===== config.mk =====
export PLATFORM = ihp-sg13g2
export DESIGN_NAME = aes_round_ctrl
export DESIGN_NICKNAME = d
export VERILOG_FILES = /design/src/rtl/aes_round_ctrl.sv
export SDC_FILE = /design/constraint.sdc
export NUM_CORES = 2
export LEC_CHECK = 0
export ABC_AREA = 0
export BUFFER_PORTS_ARGS = -buffer_cell sg13g2_buf_2
export CAP_MARGIN = 20
export CORE_MARGIN = 35
export CORE_UTILIZATION = 50
export CTS_CLUSTER_SIZE = 7
export DETAILED_ROUTE_END_ITERATION = 16
export HOLD_SLACK_MARGIN = 0.1
export PLACE_DENSITY = 0.74
export SETUP_SLACK_MARGIN = 0.2
export SYNTH_ARGS = -nofsm -noshare
export SYNTH_HDL_FRONTEND = slang
export SYNTH_SLANG_ARGS = --single-unit

===== constraint.sdc =====
create_clock -name clk -period 2.1 [get_ports clk]
set_input_delay 0 -clock clk [delete_from_list [all_inputs] [get_ports clk]]
set_output_delay 0 -clock clk [all_outputs]
set_load 0.03 [all_outputs]

===== src/rtl/aes_round_ctrl.sv =====
// ============================================================================
// Module   : aes_round_ctrl
// Purpose  : Sequences an external AES key generator, buffers the 11 round
//            keys and streams them to the round datapath over valid/ready.
// Revision : 1.0 - initial release
// ============================================================================
`default_nettype none

module aes_round_ctrl #(
    parameter int unsigned KR_TIMEOUT = 64
) (
    input  logic         clk,
    input  logic         rst_n,
    input  logic         start,
    input  logic         encode,
    input  logic [127:0] key,
    output logic         busy,
    output logic         done,
    output logic         err,
    output logic         kg_cipherready,
    output logic         kg_encode,
    output logic [127:0] kg_key,
    input  logic         kg_keyready,
    input  logic [127:0] kg_rkey,
    output logic         rk_valid,
    input  logic         rk_ready,
    output logic [127:0] rk_key,
    output logic [3:0]   rk_index,
    output logic         rk_last
);

    localparam int unsigned     TW        = $clog2(KR_TIMEOUT + 1);
    localparam logic [TW-1:0]   TMO_LIMIT = TW'(KR_TIMEOUT - 1);
    localparam logic [3:0]      LAST_SLOT = 4'd10;
    localparam int unsigned     NUM_SLOTS = 11;

    typedef enum logic [1:0] {
        S_IDLE    = 2'd0,
        S_LOAD    = 2'd1,
        S_COLLECT = 2'd2,
        S_ISSUE   = 2'd3
    } state_t;

    state_t          state_q, state_d;
    logic [3:0]      cnt_q, cnt_d;
    logic [TW-1:0]   tmo_q, tmo_d;
    logic [3:0]      idx_q, idx_d;
    logic            done_q, done_d;
    logic            err_q, err_d;
    logic            kg_encode_q, kg_encode_d;
    logic [127:0]    kg_key_q, kg_key_d;
    logic [127:0]    slots_q [0:NUM_SLOTS-1];

    logic            slot_we;
    logic [3:0]      slot_waddr;
    logic [127:0]    slot_wdata;

    assign busy           = (state_q != S_IDLE);
    assign done           = done_q;
    assign err            = err_q;
    assign kg_encode      = kg_encode_q;
    assign kg_key         = kg_key_q;
    assign rk_valid       = (state_q == S_ISSUE);
    assign rk_index       = idx_q;
    assign rk_key         = rk_valid ? slots_q[idx_q] : '0;
    // Final key is slot 10 going forward, slot 0 going backward.
    assign rk_last        = rk_valid &&
                            (kg_encode_q ? (idx_q == LAST_SLOT) : (idx_q == 4'd0));

    always_comb begin
        state_d        = state_q;
        cnt_d          = cnt_q;
        tmo_d          = tmo_q;
        idx_d          = idx_q;
        done_d         = 1'b0;
        err_d          = 1'b0;
        kg_encode_d    = kg_encode_q;
        kg_key_d       = kg_key_q;
        slot_we        = 1'b0;
        slot_waddr     = cnt_q;
        slot_wdata     = kg_rkey;
        kg_cipherready = 1'b0;

        case (state_q)
            S_IDLE: begin
                if (start) begin
                    kg_key_d    = key;
                    kg_encode_d = encode;
                    slot_we     = 1'b1;
                    slot_waddr  = 4'd0;
                    slot_wdata  = key;
                    state_d     = S_LOAD;
                end
            end
            S_LOAD: begin
                kg_cipherready = 1'b1;
                cnt_d          = 4'd1;
                tmo_d          = '0;
                state_d        = S_COLLECT;
            end
            S_COLLECT: begin
                if (kg_keyready) begin
                    slot_we = 1'b1;
                    tmo_d   = '0;
                    cnt_d   = cnt_q + 4'd1;
                    if (cnt_q == LAST_SLOT) begin
                        state_d = S_ISSUE;
                        idx_d   = kg_encode_q ? 4'd0 : LAST_SLOT;
                    end
                end else if (tmo_q == TMO_LIMIT) begin
                    err_d   = 1'b1;
                    tmo_d   = '0;
                    cnt_d   = 4'd0;
                    state_d = S_IDLE;
                end else begin
                    tmo_d = tmo_q + TW'(1);
                end
            end
            S_ISSUE: begin
                if (rk_ready) begin
                    if (rk_last) begin
                        done_d  = 1'b1;
                        idx_d   = 4'd0;
                        cnt_d   = 4'd0;
                        state_d = S_IDLE;
                    end else begin
                        idx_d = kg_encode_q ? (idx_q + 4'd1) : (idx_q - 4'd1);
                    end
                end
            end
            default: state_d = S_IDLE;
        endcase
    end

    always_ff @(posedge clk) begin
        if (!rst_n) begin
            state_q     <= S_IDLE;
            cnt_q       <= 4'd0;
            tmo_q       <= '0;
            idx_q       <= 4'd0;
            done_q      <= 1'b0;
            err_q       <= 1'b0;
            kg_encode_q <= 1'b0;
            kg_key_q    <= '0;
        end else begin
            state_q     <= state_d;
            cnt_q       <= cnt_d;
            tmo_q       <= tmo_d;
            idx_q       <= idx_d;
            done_q      <= done_d;
            err_q       <= err_d;
            kg_encode_q <= kg_encode_d;
            kg_key_q    <= kg_key_d;
        end
    end

    always_ff @(posedge clk) begin
        if (!rst_n) begin
            for (int i = 0; i < NUM_SLOTS; i++) begin
                slots_q[i] <= '0;
            end
        end else if (slot_we) begin
            slots_q[slot_waddr] <= slot_wdata;
        end
    end

endmodule

`default_nettype wire


==> run summary <==
The run finished, with violations left. The final reports fail on fanout limit. The number of CTS-inserted buffers was 396; the maximum operating frequency was 512 MHz. The final hold violation count was 0; the transition time of the tightest slew-check pin was 0.498 ns.

The logs give 167 for the number of cell rows and 87929 for the via count of the first global-routing pass. The worst setup path is captured at a primary output. Type of element launching the critical path: a flop.

For this run, global-route usage on Metal4 was measured as 1.36%. With fillers left out, the area of the finished cells amounts to 253000 µm². The vertical die dimension is 706 µm. In this run, the combinational gates consume 4.8% of the power.

The average cell area after synthesis was 20.8 µm². The master cell of the clock root buffer was sg13g2_buf_16. Cell internal power was estimated by the tool at 87.2 mW.

The worst path in the final design needs a cycle of 1.95 ns, including I/O delays and setup. Once placement finished, the instance area stood at 218000 µm². The width of the chip works out to 706 µm.

The max-capacitance violation count was 0; the multiplexer area fraction after synthesis was 11.8%. The maximum fanout encountered on the critical timing path was 8; the well tap count was 0. Dividing the final minimum period by the clock period gives 92.9%.

The congestion estimate from routability-driven global placement came to 0.511. Per report_power, the sequential group accounts for 55.4% of the total. The detailed-routing iteration count for the pre-antenna-repair pass was 7. The Yosys warning count came out at 1. TritonCTS built the clock tree. The setup-violating endpoint count in the final report was 0. For the via count, the log shows 90555.

The min-delay analysis places its worst path in the category in -> reg. Entering global routing, the biggest net connects 17 pins. In this run the cell area of the synthesized design comes to 202000 µm². The leakage component of the power was 11500 nW. After synthesis, the largest family of logic cells by area is compound AO/OA/AOI/OAI gates. In this run the number of H-tree levels came out at 6.

Clock latency at the later pin of the worst-skew pair: 0.46 ns. In the routed layout, each cell is associated on average with a via count of 6.48. The clock-pin transition on the worst setup and hold timing paths is 0.03 ns, and the power per standard cell area is 412 nW/µm². Global routing used 30.4% of the available Metal2 tracks. The top-level port count is 529. In this run the most used layer during global routing was Metal2. The worst pin sits at a relative slew slack of 80.1%. Global routing used 11.9% of the available tracks across all layers.

Synthesis inferred 2200 register bits. At the worst endpoint, the arrival time is 1.95 ns. The routed design uses 36200 µm of Metal4 wire. The largest clock skew in the final design was 0.0185 ns. Once the floorplan was initialized, standard cells occupied 50.4% of the core. For the number of routed nets with antenna violations, the log shows 0. The final core utilization was 63.0%; the max-fanout violation count was 1. The violation count after the first detailed-routing iteration was 6781; the count of nets after finishing was 14241. The layout overhead on the synthesized area is 25.1%. Setup repair after global routing could not meet its margin everywhere. The HPWL after detailed placement came out at 358000 µm.

For the post-route DRC violation count, the log shows 0. The routed wire length on Metal3 is 194000 µm. The critical path required time came out at 2.10 ns. CTS saw 2200 sinks. The run gives 0 as the overflow left after global routing. The initial antenna violation count was 11.

The top cell types in the final layout, fill and taps aside, are 2200 x sg13g2_tiehi, 2195 x sg13g2_dfrbpq_1, 2063 x sg13g2_o21ai_1. Setup slack on the worst reg-to-reg path comes out at 0.18 ns. The logs give 22100 µV for the peak supply drop and 0 for the total count of max-transition violations in the final report. The logs give 39 for the number of library cell types mapped by synthesis and 4 for the maximum number of buffers from clock root to sink. The post-route netlist has 16.0% of its cells at a drive strength greater than 1. The floorplan step defined a core boundary enclosing 401000 µm².

Synthesis produced 9711 cells. The die covers 498000 µm². After detailed routing, the average wire length per cell comes to 35.1 µm. The run gives 492000 µm as the total wire length.

The synthesized netlist devotes 12.8% of its cell area to compound gates. For this run, the register share of the synthesized area comes to 53.3%. The tools report the switching power as 17.2 mW. The most common cell after layout, fill and taps aside is sg13g2_tiehi. After Yosys synthesis, and, or, nand and nor cells account for 11.5% of the synthesized area.

In the global route stage, Metal3 resource usage came out at 17.1%. Summing the areas of all xor and xnor instances in the mapped netlist gives 0.0215% of the synthesized area. The critical path in this run is classified as reg -> out. For this block, wires on Metal2 add up to 261000 µm.

The first global-routing pass estimated 704000 µm of wire. During placement, the flow inserted port buffers numbering 528. The tools report the clock share of power as 39.8%.

The switching part of the total came out at 16.5%.
## sequential cells by signal, indices dropped and copies added (netlist names), named ones only
register and cells:
kg_key 128, state_q 2, rk_index 4, done 1, kg_encode 1, slots_q 2048
err 1, tmo_q 7, cnt_q 4
## power groups by stage
stage | sequential, mW | combinational [mW] | clock (mW)
floorplan | 58.3 | 3.21 | 0
global placement | 58.2 | 4.03 | 0
detailed placement | 58.2 | 4.11 | 0
CTS | 57.8 | 4.70 | 41.4
global route | 57.8 | 5.46 | 43.0
finish | 57.8 | 5.06 | 41.5
## cells in the mapped netlist (all sizes together)
master / n / area, µm²
a21oi: 515 / 5270
a21o: 134 / 1700
dfrbpq: 2200 / 108000
nor2: 37 / 272
nand3: 1153 / 10500
buf: 1338 / 21400
nand4: 8 / 87.1
nand2b: 134 / 1220
nor3: 8 / 79.8
xnor2: 3 / 43.5
and2: 3 / 27.2
a22oi: 5 / 54.2
nor4: 4 / 76.2
o21ai: 2063 / 18700
or4: 1 / 14.5
nand2: 1053 / 8030
mux4: 512 / 19500
or3: 1 / 12.7
nor2b: 132 / 1200
mux2: 243 / 4410
inv: 16 / 94.3
a221oi: 7 / 102
tiehi: 1 / 7.26
and3: 3 / 38.1
nand3b: 132 / 1680
or2: 5 / 45.4
## stage by stage
stage	worst slack [ns]	TNS (ns)	hold slack, ns	std cells	power [mW]
floorplan	0.708	0	0.106	11910	61.5
global placement	-0.142	-5.30	0.184	12915	62.2
detailed placement	-0.186	-9.46	0.182	12917	62.3
CTS	-0.0120	-0.0318	0.103	13804	104
global route	-0.106	-2.87	0.102	13985	106
finish	0.149	0	0.269	13985	104
## worst paths after layout
| path | cells after the start | endpoint | from |
|---|---|---|---|
| hold reg to reg | 2 | slots_q[13][14] | slots_q[13][14] |
| hold / removal | 5 | kg_key[88] | key[88] |
| setup / recovery | 10 | rk_key[30] | flop |
| setup reg to reg | 12 | slots_q[5][86] | state_q[1] |
## worst max-delay path: stages (launching register included)
cell and delay [ns]:
sg13g2_dfrbpq_2 0.20, sg13g2_buf_8 0.08, sg13g2_buf_16 0.08, sg13g2_buf_1 0.12, sg13g2_buf_16 0.10, sg13g2_buf_16 0.07
sg13g2_mux4_1 0.21, sg13g2_mux2_1 0.13, sg13g2_nand2_1 0.05, sg13g2_o21ai_1 0.24, sg13g2_buf_2 0.20
## cells by family after synthesis
family / count (synthesis)
AOI/OAI and AO/OA: 2724
buffers and inverters: 1354
and+or+nand+nor: 2674
DFF: 2200
xor gates and xnor gates: 3
other: 1
muxes: 755
## final cells by class
cell class | instances | area (µm²)
Tie cell | 2200 | 16000
Sequential cell | 2200 | 108000
Clock buffer | 402 | 18200
Multi-Input combinational cell | 6156 | 73900
Inverter | 16 | 98.0
Timing Repair Buffer | 3009 | 37100
Fill cell | 17795 | 148000
Antenna cell | 2 | 10.9
## routing by layer
metal | share of wire (%) | vias up
Metal2 | 53 | 43295
Metal4 | 7.4 | 61
Metal1 | - | 43180
Metal5 | 0.073 | -
Metal3 | 39 | 4019
## what timing repair did
item / CTS / global route
pin swaps: 83 / 134
endpoints found under the setup margin: 1597 / 1781
resized for setup: 569 / 538
hold buffers: 445 / 3
setup buffers: 40 / 176
endpoints found under the hold margin: 2037 / 9
Power figures use the tool's default switching activity.
